**config.mk**
```make
export PLATFORM = asap7
export DESIGN_NAME = clk_divider_prog
export DESIGN_NICKNAME = d
export VERILOG_FILES = /design/src/rtl/clk_div_pkg.sv /design/src/rtl/clk_div_chan.sv /design/src/rtl/clk_divider_prog.sv
export SDC_FILE = /design/constraint.sdc
export NUM_CORES = 1
export LEC_CHECK = 0
export BUFFER_PORTS_ARGS = -buffer_cell BUFx4_ASAP7_75t_R
export CAP_MARGIN = 20
export CELL_PAD_IN_SITES_DETAIL_PLACEMENT = 0
export CELL_PAD_IN_SITES_GLOBAL_PLACEMENT = 2
export CORE_MARGIN = 1
export CORE_UTILIZATION = 42
export CORNER = TC
export CTS_CLUSTER_DIAMETER = 30
export CTS_CLUSTER_SIZE = 12
export DETAILED_ROUTE_END_ITERATION = 10
export PLACE_DENSITY = 0.84
export SKIP_CTS_REPAIR_TIMING = 1
export SYNTH_ARGS = -nofsm -noshare
export SYNTH_HDL_FRONTEND = slang
export SYNTH_HIERARCHICAL = 1
export SYNTH_MINIMUM_KEEP_SIZE = 0
export SYNTH_SLANG_ARGS = --single-unit
```
**constraint.sdc**
```tcl
# times in ps, capacitances in fF
create_clock -name clk -period 729 [get_ports clk]
set_input_delay 145.8 -clock clk [delete_from_list [all_inputs] [get_ports clk]]
set_output_delay 145.8 -clock clk [all_outputs]
set_load 5 [all_outputs]
```
**src/rtl/clk_div_pkg.sv**
```systemverilog
// clk_div_pkg - shared defaults and helpers for the programmable clock divider.
// Optional phase feature is controlled by the CLK_DIV_PHASE_EN macro (see top).
// Helper functions work on a fixed 32-bit width; callers cast to CNT_W.

package clk_div_pkg;

    // Default geometry and reset configuration
    localparam int CNT_W_DEF    = 8;
    localparam int NUM_CH_DEF   = 2;
    localparam int DEF_DIV_DEF  = 5;
    localparam int DEF_HIGH_DEF = 1;

    // Working width of the helper functions
    localparam int FN_W = 32;

    // Smallest divide ratio that still produces a toggling output
    localparam logic [FN_W-1:0] MIN_DIV = 32'd2;

    // Ratios 0 and 1 cannot form a period with a high and a low phase,
    // so they are promoted to 2.
    function automatic logic [FN_W-1:0] clamp_div(input logic [FN_W-1:0] div);
        logic [FN_W-1:0] res;
        if (div < MIN_DIV) begin
            res = MIN_DIV;
        end else begin
            res = div;
        end
        return res;
    endfunction

    // Bring a phase offset into the range [0, div). The caller always passes
    // an already clamped ratio, the zero guard only keeps the function total.
    function automatic logic [FN_W-1:0] phase_wrap(input logic [FN_W-1:0] phase,
                                                  input logic [FN_W-1:0] div);
        logic [FN_W-1:0] res;
        if (div == 32'd0) begin
            res = 32'd0;
        end else begin
            res = phase % div;
        end
        return res;
    endfunction

endpackage

```
**src/rtl/clk_div_chan.sv**
```systemverilog
// clk_div_chan - one duty-cycle output of the programmable divider.
// Compares the shared period count (shifted by this channel's phase) against
// the channel's high-count and registers the result, so the output is a
// plain flop and cannot glitch. With CLK_DIV_PHASE_EN undefined the top ties
// phase_i to zero.

module clk_div_chan
    import clk_div_pkg::*;
#(
    parameter int CNT_W = CNT_W_DEF
) (
    input  logic             clk_i,
    input  logic             clr_i,
    input  logic             en_i,
    input  logic [CNT_W-1:0] cnt_i,
    input  logic [CNT_W-1:0] div_i,
    input  logic [CNT_W-1:0] high_i,
    input  logic [CNT_W-1:0] phase_i,
    output logic             clk_out_o
);

    logic [CNT_W-1:0] pc_s;
    logic             out_d;
    logic             out_q;

    // Phase-shifted count modulo the period, then the high/low decision
    always_comb begin
        pc_s  = {CNT_W{1'b0}};
        out_d = 1'b0;
        if (cnt_i < phase_i) begin
            // cnt + div - phase is below div, so modular CNT_W arithmetic is exact
            pc_s = cnt_i + div_i - phase_i;
        end else begin
            pc_s = cnt_i - phase_i;
        end
        if (en_i) begin
            out_d = (pc_s < high_i);
        end else begin
            out_d = 1'b0;
        end
    end

    // Output flop, cleared asynchronously
    always_ff @(posedge clk_i or negedge clr_i) begin
        if (!clr_i) begin
            out_q <= 1'b0;
        end else begin
            out_q <= out_d;
        end
    end

    assign clk_out_o = out_q;

endmodule

```
**src/rtl/clk_divider_prog.sv**
```systemverilog
// clk_divider_prog - run-time programmable integer clock divider with NUM_CH
// duty-cycle outputs sharing one period counter.
// New configuration is staged in pending registers and applied at the period
// wrap (or immediately while disabled) so no partial period is ever emitted.
// Optional feature: define CLK_DIV_PHASE_EN to add a per-channel phase offset
// input cfg_phase; otherwise every channel runs with phase 0.

module clk_divider_prog
    import clk_div_pkg::*;
#(
    parameter int CNT_W    = CNT_W_DEF,
    parameter int NUM_CH   = NUM_CH_DEF,
    parameter int DEF_DIV  = DEF_DIV_DEF,
    parameter int DEF_HIGH = DEF_HIGH_DEF
) (
    input  logic                    clk,
    input  logic                    clr,
    input  logic                    en,
    input  logic                    cfg_load,
    input  logic [CNT_W-1:0]        cfg_div,
    input  logic [NUM_CH*CNT_W-1:0] cfg_high,
`ifdef CLK_DIV_PHASE_EN
    input  logic [NUM_CH*CNT_W-1:0] cfg_phase,
`endif
    output logic                    cfg_busy,
    output logic                    tick,
    output logic [NUM_CH-1:0]       clk_out
);

    localparam int               CH_W     = NUM_CH * CNT_W;
    localparam logic [CNT_W-1:0] CNT_ZERO = {CNT_W{1'b0}};
    localparam logic [CNT_W-1:0] CNT_ONE  = {{(CNT_W-1){1'b0}}, 1'b1};
    // Reset ratio goes through the same clamp as a captured one
    localparam logic [CNT_W-1:0] RST_DIV  = CNT_W'(clamp_div(FN_W'(DEF_DIV)));
    localparam logic [CNT_W-1:0] RST_HIGH = CNT_W'(DEF_HIGH);
    localparam logic [CH_W-1:0]  RST_HIGH_ALL = {NUM_CH{RST_HIGH}};

    // Period counter
    logic [CNT_W-1:0] cnt_q;
    logic [CNT_W-1:0] cnt_d;

    // Active configuration
    logic [CNT_W-1:0] div_act_q;
    logic [CNT_W-1:0] div_act_d;
    logic [CH_W-1:0]  high_act_q;
    logic [CH_W-1:0]  high_act_d;

    // Staged configuration
    logic [CNT_W-1:0] pend_div_q;
    logic [CNT_W-1:0] pend_div_d;
    logic [CH_W-1:0]  pend_high_q;
    logic [CH_W-1:0]  pend_high_d;
    logic             pending_q;
    logic             pending_d;

    // Period-start pulse
    logic             tick_q;
    logic             tick_d;

    // Control terms
    logic [CNT_W-1:0] div_last_s;
    logic             wrap_s;
    logic             apply_s;
    logic [CNT_W-1:0] cap_div_s;
    logic [CH_W-1:0]  phase_act_s;

    // div_act is always >= 2, so the last count never underflows. Using >=
    // lets the counter recover from any out-of-range value in one cycle.
    assign div_last_s = div_act_q - CNT_ONE;
    assign wrap_s     = (cnt_q >= div_last_s);
    assign apply_s    = pending_q & (~en | wrap_s);
    assign cap_div_s  = CNT_W'(clamp_div(FN_W'(cfg_div)));

    // Next count: free-running modulo div_act while enabled, parked at 0 otherwise
    always_comb begin
        cnt_d = cnt_q;
        if (en) begin
            if (wrap_s) begin
                cnt_d = CNT_ZERO;
            end else begin
                cnt_d = cnt_q + CNT_ONE;
            end
        end else begin
            cnt_d = CNT_ZERO;
        end
    end

    // Staging and application of div/high; a load coinciding with an apply
    // re-arms pending with the new values while the old ones go active.
    always_comb begin
        div_act_d   = div_act_q;
        high_act_d  = high_act_q;
        pend_div_d  = pend_div_q;
        pend_high_d = pend_high_q;
        pending_d   = pending_q;
        if (apply_s) begin
            div_act_d  = pend_div_q;
            high_act_d = pend_high_q;
            pending_d  = 1'b0;
        end else begin
            pending_d  = pending_q;
        end
        if (cfg_load) begin
            pend_div_d  = cap_div_s;
            pend_high_d = cfg_high;
            pending_d   = 1'b1;
        end else begin
            pend_div_d  = pend_div_q;
            pend_high_d = pend_high_q;
        end
    end

    // Period-start pulse from the current count
    always_comb begin
        tick_d = 1'b0;
        if (en) begin
            tick_d = (cnt_q == CNT_ZERO);
        end else begin
            tick_d = 1'b0;
        end
    end

    // Counter, configuration and tick registers
    always_ff @(posedge clk or negedge clr) begin
        if (!clr) begin
            cnt_q       <= CNT_ZERO;
            div_act_q   <= RST_DIV;
            high_act_q  <= RST_HIGH_ALL;
            pend_div_q  <= RST_DIV;
            pend_high_q <= RST_HIGH_ALL;
            pending_q   <= 1'b0;
            tick_q      <= 1'b0;
        end else begin
            cnt_q       <= cnt_d;
            div_act_q   <= div_act_d;
            high_act_q  <= high_act_d;
            pend_div_q  <= pend_div_d;
            pend_high_q <= pend_high_d;
            pending_q   <= pending_d;
            tick_q      <= tick_d;
        end
    end

`ifdef CLK_DIV_PHASE_EN
    logic [CH_W-1:0] phase_act_q;
    logic [CH_W-1:0] phase_act_d;
    logic [CH_W-1:0] pend_phase_q;
    logic [CH_W-1:0] pend_phase_d;
    logic [CH_W-1:0] cap_phase_s;

    // Reduce each captured phase modulo the ratio captured alongside it
    always_comb begin
        cap_phase_s = {CH_W{1'b0}};
        for (int i = 0; i < NUM_CH; i++) begin
            cap_phase_s[i*CNT_W +: CNT_W] =
                CNT_W'(phase_wrap(FN_W'(cfg_phase[i*CNT_W +: CNT_W]), FN_W'(cap_div_s)));
        end
    end

    // Phase staging follows exactly the same load/apply timing as high
    always_comb begin
        phase_act_d  = phase_act_q;
        pend_phase_d = pend_phase_q;
        if (apply_s) begin
            phase_act_d = pend_phase_q;
        end else begin
            phase_act_d = phase_act_q;
        end
        if (cfg_load) begin
            pend_phase_d = cap_phase_s;
        end else begin
            pend_phase_d = pend_phase_q;
        end
    end

    // Phase registers, zero after reset
    always_ff @(posedge clk or negedge clr) begin
        if (!clr) begin
            phase_act_q  <= {CH_W{1'b0}};
            pend_phase_q <= {CH_W{1'b0}};
        end else begin
            phase_act_q  <= phase_act_d;
            pend_phase_q <= pend_phase_d;
        end
    end

    assign phase_act_s = phase_act_q;
`else
    assign phase_act_s = {CH_W{1'b0}};
`endif

    // One compare-and-register slice per output channel
    for (genvar g = 0; g < NUM_CH; g++) begin : g_chan
        clk_div_chan #(
            .CNT_W (CNT_W)
        ) u_chan (
            .clk_i     (clk),
            .clr_i     (clr),
            .en_i      (en),
            .cnt_i     (cnt_q),
            .div_i     (div_act_q),
            .high_i    (high_act_q[g*CNT_W +: CNT_W]),
            .phase_i   (phase_act_s[g*CNT_W +: CNT_W]),
            .clk_out_o (clk_out[g])
        );
    end

    assign cfg_busy = pending_q;
    assign tick     = tick_q;

endmodule

```
== Word level (Yosys, flattened, before mapping) ==
Index checks and enable logic that the tools add are counted.
Widths: inputs -> output; s select.

* Add/subtract/negate cells: 3
* Order comparisons: 5
* Muxes and demuxes: 9
* Bitwise gates (word level): 3
* Reductions and logical operators: 2

{| class="wikitable"
|+ Operators by type and width
! operator !! number
|-
| $mux 8 || 4
|-
| $lt 8x8->1 || 2
|-
| $add 8x1->8 const B || 1
|-
| $add 8x8->8 || 1
|-
| $ge 8x8->1 || 1
|-
| $logic_not 8->1 || 1
|-
| $lt 8x1->1 const B || 1
|-
| $lt 8x2->1 const B || 1
|-
| $sub 8x1->8 const B || 1
|-
| $mux 1 || 5
|-
| $reduce_bool 2->1 || 1
|-
| $and 1x1->1 || 1
|-
| $not 1->1 || 1
|-
| $or 1x1->1 || 1
|}

* Flip-flop bits (word level): 60
* Logic and storage cells: 31

== Logic depth before layout (Yosys ltp) ==
Gate-level depths: netlist (run 1).

* Word-level depth: 6
* Gate-level depth with buffers: 14
* Gate-level depth less buffers: 14

== Hierarchy ==
Netlist (run 1), hierarchy kept.

{| class="wikitable"
|+ Modules (own cells, without submodules)
! module !! instances !! cells an instance !! area each (µm²)
|-
| clk_divider_prog || 1 || 411 || 55.156
|-
| clk_div_chan || 2 || 180 || 20.922
|}

== Worst setup path before layout (run 1) ==
Ideal clock, no wire load.

* Path kind: flip-flop to flip-flop
* Start point: reg cnt_q[1]
* End point: reg g_chan[1].u_chan.out_q
* Data arrival time: 541.6 ps
* Data required time: 720.7 ps
* Setup slack: 179.1 ps
* Stages on the path, launching flop included: 13
* Clock period less this slack: 549.9 ps
* Cells stage by stage: DFFASRHQNx1 INVx1 FAx1 FAx1 OR2x2 OA211x2 AO211x2 AND5x1 AO21x1 NOR3x1 OR5x1 OA21x2 OA21x2

* Cells in the longest elaborated chain, start to end: 4

{| class="wikitable"
|+ Ends and longest elaborated chain
! element !! line !! RTL
|-
| start: declaration || clk_divider_prog.sv:39 || <nowiki>logic [CNT_W-1:0] cnt_q;</nowiki>
|-
| start signal: assignment || clk_divider_prog.sv:134 || <nowiki>cnt_q <= cnt_d;</nowiki>
|-
| $add 8x8->8 / $lt 8x1->1 (equally long branches) || clk_div_chan.sv:32, clk_div_chan.sv:30 ||
|-
| $mux 8 (*) || clk_div_chan.sv:30 || <nowiki>if (cnt_i < phase_i) begin</nowiki>
|-
| $lt 8x8->1 (*) || clk_div_chan.sv:37 || <nowiki>out_d = (pc_s < high_i);</nowiki>
|-
| $mux 1 (*) || clk_div_chan.sv:36 || <nowiki>if (en_i) begin</nowiki>
|-
| named net g_chan[1].u_chan.out_d || clk_div_chan.sv:23 || <nowiki>logic out_d;</nowiki>
|-
| end signal: assignment || clk_div_chan.sv:48 || <nowiki>out_q <= out_d;</nowiki>
|-
| end: declaration || clk_div_chan.sv:24 || <nowiki>logic out_q;</nowiki>
|}

Mark *: on every way through the listed nets, which the timed path passes. The rest lies on a longest branch.
A chain may end at the register's enable or synchronous reset.

== Final worst setup path (run 1) ==
* Start point: reg cnt_q[1]
* End point: reg g_chan[0].u_chan.out_q

* Cells in the longest elaborated chain, start to end: 4

{| class="wikitable"
|+ Ends and longest elaborated chain
! element !! line
|-
| $add 8x8->8 / $lt 8x1->1 (equally long branches) || clk_div_chan.sv:32, clk_div_chan.sv:30
|-
| $mux 8 (*) || clk_div_chan.sv:30
|-
| $lt 8x8->1 (*) || clk_div_chan.sv:37
|-
| $mux 1 (*) || clk_div_chan.sv:36
|-
| named net g_chan[0].u_chan.out_d || clk_div_chan.sv:23
|-
| end signal: assignment || clk_div_chan.sv:48
|-
| end: declaration || clk_div_chan.sv:24
|}

Marks and branches as above.

==> results of run 1 <==
-- power breakdown --
part           switching [mW]  internal, mW
logic                   0.309         0.323
clock network          0.0401        0.0324
registers              0.0316         0.118
-- sequential cells by signal, indices dropped and copies added, names as in the netlist --
| name | count |
|---|---|
| high_act_q | 16 |
| pend_high_q | 16 |
| cnt_q | 8 |
| div_act_q | 8 |
| pend_div_q | 8 |
| g_chan.u_chan/clk_out_o | 2 |
| cfg_busy | 1 |
| tick | 1 |
-- cells by family after synthesis --
| family | Yosys count | share of synthesized area [%] |
|---|---|---|
| simple gates | 262 | 25.0 |
| fa+ha+maj | 24 | 4.45 |
| compound gates | 221 | 30.3 |
| buf+inv | 151 | 8.57 |
| other cells | 4 | 0.180 |
| flops | 60 | 23.4 |
| xor+xnor | 49 | 8.10 |
-- worst paths after layout --
check | startpoint | end | cells after the start
worst min-delay path | pend_div_q[0] | pend_div_q[0] | 1
worst min register to register | pend_div_q[0] | pend_div_q[0] | 1
max in group asynchronous | clr | high_act_q[8] | 1
worst max-delay path | cnt_q[1] | g_chan[0].u_chan/clk_out_o | 12
worst max register to register | cnt_q[1] | g_chan[0].u_chan/clk_out_o | 12
min in group asynchronous | clr | pend_high_q[3] | 1
-- metal layers --
layer / vias to the layer above / track usage (%) / part of all wire, %
M3: 316 / 16.9 / 50
M4: 26 / 1.21 / 5.8
M1: 2825 / - / -
M7: - / 0 / 0
M6: 0 / 0 / 0
M2: 4125 / 21.4 / 43
M5: 0 / 1.40 / 1.1
-- area by class of cell --
cell class	instances	area [sq um]	area share, %
sequential	60	22.7	21.2
tap	110	3.21	2.98
inverter	117	5.45	5.07
clock inverter	5	0.423	0.393
multi-input combinational	556	65.8	61.2
timing repair buffer	32	3.25	3.03
tie	124	5.42	5.05
clock buffer	11	1.20	1.11
-- critical path: cells and delay by family, from the launching register on --
family | cells | cell delay [ps]
flops | 1 | 80
fa+ha+maj | 2 | 195
buf+inv | 1 | 52
simple gates | 4 | 141
compound gates | 5 | 124
-- metrics by stage --
stage | worst slack [ps] | power, mW
after floorplan | 179 | 0.728
after global placement | 138 | 0.773
after detailed placement | 131 | 0.781
after CTS | 129 | 0.854
after global routing | 113 | 0.892
final | 131 | 0.854
-- layout by cell type, fill, tap and decap left out, types with 29 or more instances in the layout --
master       netlist  routed
TIELOx1            1      64
XNOR2x2           38      38
BUFx4              0      40
OA211x2           39      39
AND3x1            38      38
TIEHIx1            3      60
AND2x2            87      87
DFFASRHQNx1       60      60
AO21x1            48      48
OR4x1             29      29
INVx1            103     103
NOR2x1            31      31
NAND2x1           32      32
==> results.tsv, run 1 <==
metric	value	unit
status	completed	
io pins	32	
Die ar.	296	sq um
ys flop type	DFFASRHQNx1	
area leader, netlist	DFFASRHQNx1	
Post-Layout Cell Count	1015	
WL M4	120	um
GP Congestion	0.561	
top cells by area, synth	DFFASRHQNx1 (23%), AND2x2 (7.8%), XNOR2x2 (6.3%)	
max_cap viols	0	
grt ovf	0	
Die W	17.2	um
row count	55	
Core ar.	225	sq um
Post-Syn Area	97.0	sq um
Root Buffer	BUFx4	
Synth top cells by count	INVx1 (103), AND2x2 (87), DFFASRHQNx1 (60)	
slowest CP cell	FAx1	
share of layout cells above drive strength 1	33.9	%
reg2reg setup slack	131	ps
Max Clock Freq	1.67	GHz
Crit path arrival time	657	ps
post-synthesis sequential area ratio	23.4	%
Yosys top cell area share	23.4	%
Worst-Skew Late Latency	63	ps
TritonCTS clock tree	built	
Residual DRC	0	
first-pass GRT wire length	3310	um
fillcell total	1204	
clock tree buffer depth	2	
top-count cell post-synth	INVx1	
1st-iter DRT viols	198	
Worst setup EP type	flop	
Warnings, synthesis	34	
Setup crit start kind	flop	
worst-path maximum fanout	7	
#FFs+latches synth	60	
Num CTS Buffers	9	
Max-Slew Margin vs Limit	21.1	%
largest net degree at the start of global routing	61	
DP Area	106	sq um
measured slew at the worst slew-check pin	253	ps
Area Overhead vs Synth	10.8	%
Die Height	17.2	um
Port Buffers	31	
Mean Syn Cell Area	0.126	sq um
vias in the first global route	6533	
Pleak	70.9	nW
final setup vio count	0	
Final Hold Viols	0	
M2 WL	891	um
min-delay worst type	flop to flop	
M3 WL	1020	um
drt pass-1 iters	4	
Worst Skew	3.99	ps
Required @ worst endpoint	787	ps
Final period util	82.1	%
Layout Utilization	47.9	%
WL/cell	2.02	um
post-synth cell types	48	
DR vias/cell	7.18	
Largest stage delay, worst path	133	ps
Sink Count	60	
Final nets	944	
Worst-path clk slew	22	ps
hold_ws	65.4	ps
fin area	107	sq um
peak supply drop	2.19	mV
Final min period	598	ps
dpl hpwl	1520	um
Max Slew Vio Count	0	
H-tree levels	3	
DR vias	7292	
ant diodes	0	
RSZ-0062 raised after global routing	no	
cell count after synthesis	771	
initial core utilization	43.2	%
power per cell area	7950	mW/mm^2
final setup TNS	0	ps
GRT Util Overall	8.43	%
total wire length	2050	um
async set-reset flop share out of synthesis	100	%
post-placement cell count	999	
critical path cell sequence	INVx1, FAx1, FAx1, OR2x2, OA211x2, AO211x2, AND5x1, AO21x1, NOR3x1, OR5x1, OA21x2, OA21x2	
WS Path Type	flop to flop	
ANT nets after route	0	
No activity file was read; power rests on OpenSTA's default activity.
==> run 2: changes to the inputs <==
--- a/config.mk
+++ b/config.mk
@@ -5,6 +5,7 @@
 export SDC_FILE = /design/constraint.sdc
 export NUM_CORES = 1
 export LEC_CHECK = 0
+export ABC_AREA = 1
 export BUFFER_PORTS_ARGS = -buffer_cell BUFx4_ASAP7_75t_R
 export CAP_MARGIN = 20
 export CELL_PAD_IN_SITES_DETAIL_PLACEMENT = 0
@@ -15,7 +16,7 @@
 export CTS_CLUSTER_DIAMETER = 30
 export CTS_CLUSTER_SIZE = 12
 export DETAILED_ROUTE_END_ITERATION = 10
-export PLACE_DENSITY = 0.84
+export PLACE_DENSITY = 0.85
 export SKIP_CTS_REPAIR_TIMING = 1
 export SYNTH_ARGS = -nofsm -noshare
 export SYNTH_HDL_FRONTEND = slang
==> constraint.sdc (replaced) <==
# times in ps, capacitances in fF
create_clock -name clk -period 600 [get_ports clk]
set_input_delay 120 -clock clk [delete_from_list [all_inputs] [get_ports clk]]
set_output_delay 120 -clock clk [all_outputs]
set_load 5 [all_outputs]
==> results.tsv, run 2 <==
metric	value	unit	change
grt ovf	0		unchanged
Post-Syn Area	108	sq um	was 97.0 sq um
reg2reg setup slack	50	ps	was 131 ps
GRT Util Overall	7.22	%	was 8.43%
Max Clock Freq	1.82	GHz	was 1.67 GHz
max_cap viols	0		unchanged
Synth top cells by count	INVx1 (179), NOR2x1 (102), OAI21x1 (100)		was INVx1 (103), AND2x2 (87), DFFASRHQNx1 (60)
Crit path arrival time	598	ps	was 657 ps
peak supply drop	1.79	mV	was 2.19 mV
DR vias/cell	5.92		was 7.18
Max-Slew Margin vs Limit	41.2	%	was 21.1%
power per cell area	6260	mW/mm^2	was 7950 mW/mm^2
post-placement cell count	1125		was 999
Warnings, synthesis	34		unchanged
M2 WL	839	um	was 891 um
post-synth cell types	40		was 48
Yosys top cell area share	21.1	%	was 23.4%
Multi-input gate area	70.4	sq um	was 65.8 sq um
M3 WL	889	um	was 1020 um
Final Hold Viols	0		unchanged
post-synthesis sequential area ratio	21.1	%	was 23.4%
min-delay worst type	flop to flop		unchanged
Final period util	91.7	%	was 82.1%
final setup vio count	0		unchanged
Area Overhead vs Synth	8.11	%	was 10.8%
drt pass-1 iters	3		was 4
Sink Count	60		unchanged
ANT nets after route	0		unchanged
#FFs+latches synth	60		unchanged
RSZ-0062 raised after global routing	no		unchanged
fillcell total	1437		was 1204
biggest regs	high_act_q (16), pend_high_q (16)		unchanged
share of layout cells above drive strength 1	20.5	%	was 33.9%
Reg area	22.7	sq um	unchanged
Worst-Skew Late Latency	64	ps	was 63 ps
Setup crit start kind	flop		unchanged
DR vias	6751		was 7292
Layout Utilization	45.7	%	was 47.9%
most frequent cells in the layout	INVx1 (179), NOR2x1 (102), OAI21x1 (100)		was INVx1 (103), AND2x2 (87), TIELOx1 (64)
WL M4	64	um	was 120 um
Die W	18.0	um	was 17.2 um
DP Area	115	sq um	was 106 sq um
cell count after synthesis	896		was 771
Pleak	79.3	nW	was 70.9 nW
first-pass GRT wire length	3060	um	was 3310 um
most common cell after layout, fill and taps aside	INVx1		unchanged
Final min period	550	ps	was 598 ps
clock tree buffer depth	2		unchanged
Mean Syn Cell Area	0.120	sq um	was 0.126 sq um
Core ar.	255	sq um	was 225 sq um
Num CTS Buffers	9		unchanged
status	completed		unchanged
Final nets	1062		was 944
Required @ worst endpoint	648	ps	was 787 ps
vias in the first global route	6419		was 6533
1st-iter DRT viols	119		was 198
worst-path maximum fanout	7		unchanged
ys flop type	DFFASRHQNx1		unchanged
async set-reset flop share out of synthesis	100	%	unchanged
top cells by area, synth	DFFASRHQNx1 (21%), OAI21x1 (11%), NOR2x1 (8.3%)		was DFFASRHQNx1 (23%), AND2x2 (7.8%), XNOR2x2 (6.3%)
Port Buffers	31		unchanged
fin area	116	sq um	was 107 sq um
measured slew at the worst slew-check pin	188	ps	was 253 ps
final setup TNS	0	ps	unchanged
top-count cell post-synth	INVx1		unchanged
Worst setup EP type	flop		unchanged
Worst-path clk slew	23	ps	was 22 ps
Max Slew Vio Count	0		unchanged
ant diodes	0		unchanged
WS Path Type	flop to flop		unchanged
TritonCTS clock tree	built		unchanged
Die Height	18.0	um	was 17.2 um
H-tree levels	3		unchanged
total wire length	1810	um	was 2050 um
initial core utilization	42.3	%	was 43.2%
WL/cell	1.59	um	was 2.02 um
row count	59		was 55
hold_ws	67.2	ps	was 65.4 ps
largest net degree at the start of global routing	61		unchanged
Residual DRC	0		unchanged
GP Congestion	0.555		was 0.561
Root Buffer	BUFx4		unchanged
io pins	32		unchanged
Die ar.	324	sq um	was 296 sq um
Worst Skew	4.96	ps	was 3.99 ps
dpl hpwl	1530	um	was 1520 um
area leader, netlist	DFFASRHQNx1		unchanged
Post-Layout Cell Count	1141		was 1015
-- run 2: worst max-delay path: stages, from the launching register on --
cell and delay [ps]:
DFFASRHQNx1 70, INVx1 52, FAx1 138, FAx1 65, OAI21x1 23, AOI21x1 21, AOI21x1 14, XOR2x2 34
NAND2x1 12, INVx1 16, OAI21x1 11, NAND2x1 20, NOR2x2 15, NAND2x1 14, NOR2x1 16, NOR2x2 11
-- run 2: through the flow --
step | worst slack (ps) | power, mW
floorplan | 62.7 | 0.603
global placement | 55.1 | 0.639
detailed placement | 48.4 | 0.640
CTS | 46.6 | 0.734
global route | 20.6 | 0.765
finish | 49.8 | 0.728
-- run 2: logic make-up (layout without fill, tap and decap cells) --
kind of cell             count (synthesis)  in the layout  share of synthesized area, %
XOR/XNOR                                47             47                          7.00
other                                    4            104                         0.162
AND/OR/NAND/NOR                        316            316                          32.0
flip-flops                              60             60                          21.1
adder cells (fa/ha/maj)                 21             21                          3.66
buffers and inverters                  233            260                          13.4
AO/OA/AOI/OAI                          215            215                          22.7
-- run 2: final timing paths --
path                                from                    endpoint  cells past startpoint
min in group asynchronous            clr                    cnt_q[3]                      1
max reg2reg                     cnt_q[1]  g_chan[0].u_chan/clk_out_o                     15
max                             cnt_q[1]  g_chan[0].u_chan/clk_out_o                     15
min reg2reg                high_act_q[9]               high_act_q[9]                      3
max in group asynchronous            clr               pend_div_q[0]                      1
min                        high_act_q[9]               high_act_q[9]                      3
-- run 2: area by class of cell --
class	instances	area share (%)
Clock inverter	5	0.351
Timing Repair Buffer	42	3.69
Sequential cell	60	19.5
Tap cell	118	2.96
Multi-Input combinational cell	599	60.4
Tie cell	104	3.91
Clock buffer	11	1.11
Inverter	202	7.99
-- run 2: layer usage --
| layer | share of wire [%] | up-vias | global-route usage [%] |
|---|---|---|---|
| M6 | 0 | 0 | 0 |
| M5 | 1.1 | 0 | 1.19 |
| M1 | - | 2857 | - |
| M2 | 46 | 3757 | 18.2 |
| M4 | 3.5 | 14 | 1.33 |
| M7 | 0 | - | 0 |
| M3 | 49 | 123 | 14.4 |
-- run 2: power by group --
group          switching (mW)  internal (mW)
clock network          0.0502         0.0432
registers              0.0117          0.115
logic                   0.309          0.199
==> run 3: changes to the inputs <==
--- a/config.mk
+++ b/config.mk
@@ -11,15 +11,13 @@
 export CELL_PAD_IN_SITES_DETAIL_PLACEMENT = 0
 export CELL_PAD_IN_SITES_GLOBAL_PLACEMENT = 2
 export CORE_MARGIN = 1
-export CORE_UTILIZATION = 42
+export CORE_UTILIZATION = 40
 export CORNER = TC
 export CTS_CLUSTER_DIAMETER = 30
 export CTS_CLUSTER_SIZE = 12
 export DETAILED_ROUTE_END_ITERATION = 10
-export PLACE_DENSITY = 0.85
+export PLACE_DENSITY = 0.82
 export SKIP_CTS_REPAIR_TIMING = 1
 export SYNTH_ARGS = -nofsm -noshare
 export SYNTH_HDL_FRONTEND = slang
-export SYNTH_HIERARCHICAL = 1
-export SYNTH_MINIMUM_KEEP_SIZE = 0
 export SYNTH_SLANG_ARGS = --single-unit
==> results.tsv, run 3 <==
metric	value	unit	change
status	completed		unchanged
Core ar.	124	sq um	was 255 sq um
power per cell area	5440	mW/mm^2	was 6260 mW/mm^2
net switching power	124	uW	was 371 uW
Tot Pwr	322	uW	was 728 uW
ant diodes	0		unchanged
Area Overhead vs Synth	16.9	%	was 8.11%
R2R cell count	12		was 15
peak supply drop	2.18	mV	was 1.79 mV
ANT nets after route	0		unchanged
RR Startpoint	div_act_q[0]		was cnt_q[1]
top-count cell post-synth	NAND2x1		was INVx1
cell count after synthesis	374		was 896
total wire length	798	um	was 1810 um
Final nets	490		was 1062
async set-reset flop share out of synthesis	100	%	unchanged
first-pass GRT wire length	1380	um	was 3060 um
Worst-path clk slew	20	ps	was 23 ps
CP startpoint	div_act_q[0]		was cnt_q[1]
measured slew at the worst slew-check pin	155	ps	was 188 ps
most frequent cells in the layout	NAND2x1 (80), INVx1 (68), DFFASRHQNx1 (60), TIEHIx1 (60)		was INVx1 (179), NOR2x1 (102), OAI21x1 (100)
Seq pwr share	39.4	%	was 17.3%
cell repeated most along the worst path	NAND2x2		was NAND2x1
initial core utilization	40.9	%	was 42.3%
Final Hold Viols	0		unchanged
Layout Utilization	47.8	%	was 45.7%
top cells by area, synth	DFFASRHQNx1 (45%), NAND2x1 (14%), NOR2x1 (6.9%)		was DFFASRHQNx1 (21%), OAI21x1 (11%), NOR2x1 (8.3%)
Post-Syn Area	50.6	sq um	was 108 sq um
Num CTS Buffers	9		unchanged
Worst R2R End	high_act_q[7]		was g_chan[0].u_chan/clk_out_o
Critical Path Stages	12		was 15
sw frac	38.5	%	was 51.0%
Synth top cells by count	NAND2x1 (80), INVx1 (68), DFFASRHQNx1 (60)		was INVx1 (179), NOR2x1 (102), OAI21x1 (100)
worst path buffer plus inverter count	1		was 2
vias in the first global route	3057		was 6419
Largest stage delay, worst path	83	ps	was 138 ps
Port Buffers	31		unchanged
Worst setup EP type	flop		unchanged
min-delay worst type	flop to flop		unchanged
Mean Syn Cell Area	0.135	sq um	was 0.120 sq um
Worst Skew	3.37	ps	was 4.96 ps
Residual DRC	0		unchanged
end point of the critical path	high_act_q[7]		was g_chan[0].u_chan/clk_out_o
Final min period	422	ps	was 550 ps
GRT Util Overall	6.15	%	was 7.22%
Yosys top cell area share	44.9	%	was 21.1%
WL/cell	1.45	um	was 1.59 um
M3 WL	366	um	was 889 um
reg2reg setup slack	178	ps	was 50 ps
max_cap viols	0		unchanged
TritonCTS clock tree	built		unchanged
post-synthesis sequential area ratio	44.9	%	was 21.1%
M2 WL	348	um	was 839 um
Top delay family on crit path	simple AND/OR/NAND/NOR gates		was adder cells
GP Congestion	0.530		was 0.555
Setup crit start kind	flop		unchanged
largest net degree at the start of global routing	61		unchanged
Die W	13.3	um	was 18.0 um
#FFs+latches synth	60		unchanged
Comb pwr share	34.0	%	was 69.8%
Max-Slew Margin vs Limit	51.4	%	was 41.2%
final setup margin	178	ps	was 49.8 ps
area leader, netlist	DFFASRHQNx1		unchanged
Internal	198	uW	was 357 uW
grt ovf	0		unchanged
Clk pwr share	26.6	%	was 12.8%
RSZ-0062 raised after global routing	no		unchanged
Max Clock Freq	2.37	GHz	was 1.82 GHz
Max Slew Vio Count	0		unchanged
Die ar.	176	sq um	was 324 sq um
Warnings, synthesis	1		was 34
Required @ worst endpoint	643	ps	was 648 ps
worst-path maximum fanout	24		was 7
critical path cell sequence	NAND2x2, NOR2x2, NAND2x2, OAI21x1, AOI21x1, NOR2x2, NAND2x1, NOR2x1, OAI21x1, BUFx3, NAND2x1, NAND2x2		was INVx1, FAx1, FAx1, OAI21x1, AOI21x1, AOI21x1, XOR2x2, NAND2x1, INVx1, OAI21x1, NAND2x1, NOR2x2, NAND2x1, NOR2x1, NOR2x2
ys flop type	DFFASRHQNx1		unchanged
pre-CTS setup slack	181	ps	was 48.4 ps
row count	41		was 59
final setup vio count	0		unchanged
Final period util	70.3	%	was 91.7%
Die Height	13.3	um	was 18.0 um
io pins	32		unchanged
H-tree levels	3		unchanged
WS Path Type	flop to flop		unchanged
final setup TNS	0	ps	unchanged
Top Layer Used	M5		unchanged
clock tree buffer depth	2		unchanged
share of layout cells above drive strength 1	15.8	%	was 20.5%
DR vias/cell	5.53		was 5.92
drt pass-1 iters	3		unchanged
biggest regs	high_act_q (16), pend_high_q (16)		unchanged
Sink Count	60		unchanged
most common cell after layout, fill and taps aside	NAND2x1		was INVx1
WL M4	49	um	was 64 um
Worst-Skew Late Latency	62	ps	was 64 ps
Pleak	35.0	nW	was 79.3 nW
dpl hpwl	578	um	was 1530 um
slowest CP cell	DFFASRHQNx1		was FAx1
Crit path arrival time	465	ps	was 598 ps
Root Buffer	BUFx4		unchanged
DR vias	3035		was 6751
1st-iter DRT viols	60		was 119
post-synth cell types	28		was 40
==> run 3: per-layer routing <==
metal  vias up  global-route usage, %
M1        1264                      -
M2        1656                   14.0
M3          89                   11.4
M4          26                   2.23
M5           0                   2.94
M6           0                      0
M7           -                      0
==> run 3: area by class of cell <==
| cell class | count | area [sq um] |
|---|---|---|
| Inverter | 69 | 3.03 |
| Clock inverter | 1 | 0.0729 |
| Fill cell | 699 | 64.6 |
| Multi-Input combinational cell | 229 | 23.4 |
| Clock buffer | 15 | 1.56 |
| Timing Repair Buffer | 33 | 3.34 |
| Sequential cell | 60 | 22.7 |
| Tap cell | 82 | 2.39 |
| Tie cell | 60 | 2.62 |
==> run 3: power groups by stage <==
stage	clock, mW	sequential [mW]	combinational, mW
6_report	0.0856	0.127	0.109
5_1_grt	0.0924	0.128	0.117
4_1_cts	0.0884	0.127	0.111
3_5_place_dp	0	0.129	0.110
3_3_place_gp	0	0.129	0.110
2_1_floorplan	0	0.126	0.0982
==> run 3: worst register-to-register path, stage by stage, from the launching register on <==
cell and delay [ps]:
DFFASRHQNx1 83, NAND2x2 41, NOR2x2 33, NAND2x2 26
OAI21x1 15, AOI21x1 23, NOR2x2 26, NAND2x1 20
NOR2x1 13, OAI21x1 13, BUFx3 42, NAND2x1 52
NAND2x2 16
==> run 3: metrics by stage <==
step	hold WS (ps)	area, sq um	cells
after global routing	69.4	59.2	549
after detailed placement	67.4	57.5	533
after global placement	67.9	57.5	533
final	66.4	59.2	549
after CTS	67.0	59.2	549
after floorplan	60.0	53.2	433
==> run 3: logic make-up after synthesis <==
logic type,Yosys count,synth area share [%]
buf+inv,84,8.75
flops,60,44.9
xor+xnor,1,0.317
other cells,1,0.0864
fa+ha+maj,1,0.259
simple gates,156,30.5
compound gates,71,15.2
==> run 3: worst min path at each step <==
stage,startpoint,to,slack [ps],depth (start not counted)
2_1_floorplan,cfg_busy,cfg_busy,60,1
3_3_place_gp,cfg_busy,cfg_busy,68,1
3_5_place_dp,cfg_busy,cfg_busy,67,1
4_1_cts,cfg_busy,cfg_busy,67,1
5_1_grt,cfg_busy,cfg_busy,69,1
6_report,cfg_busy,cfg_busy,66,1
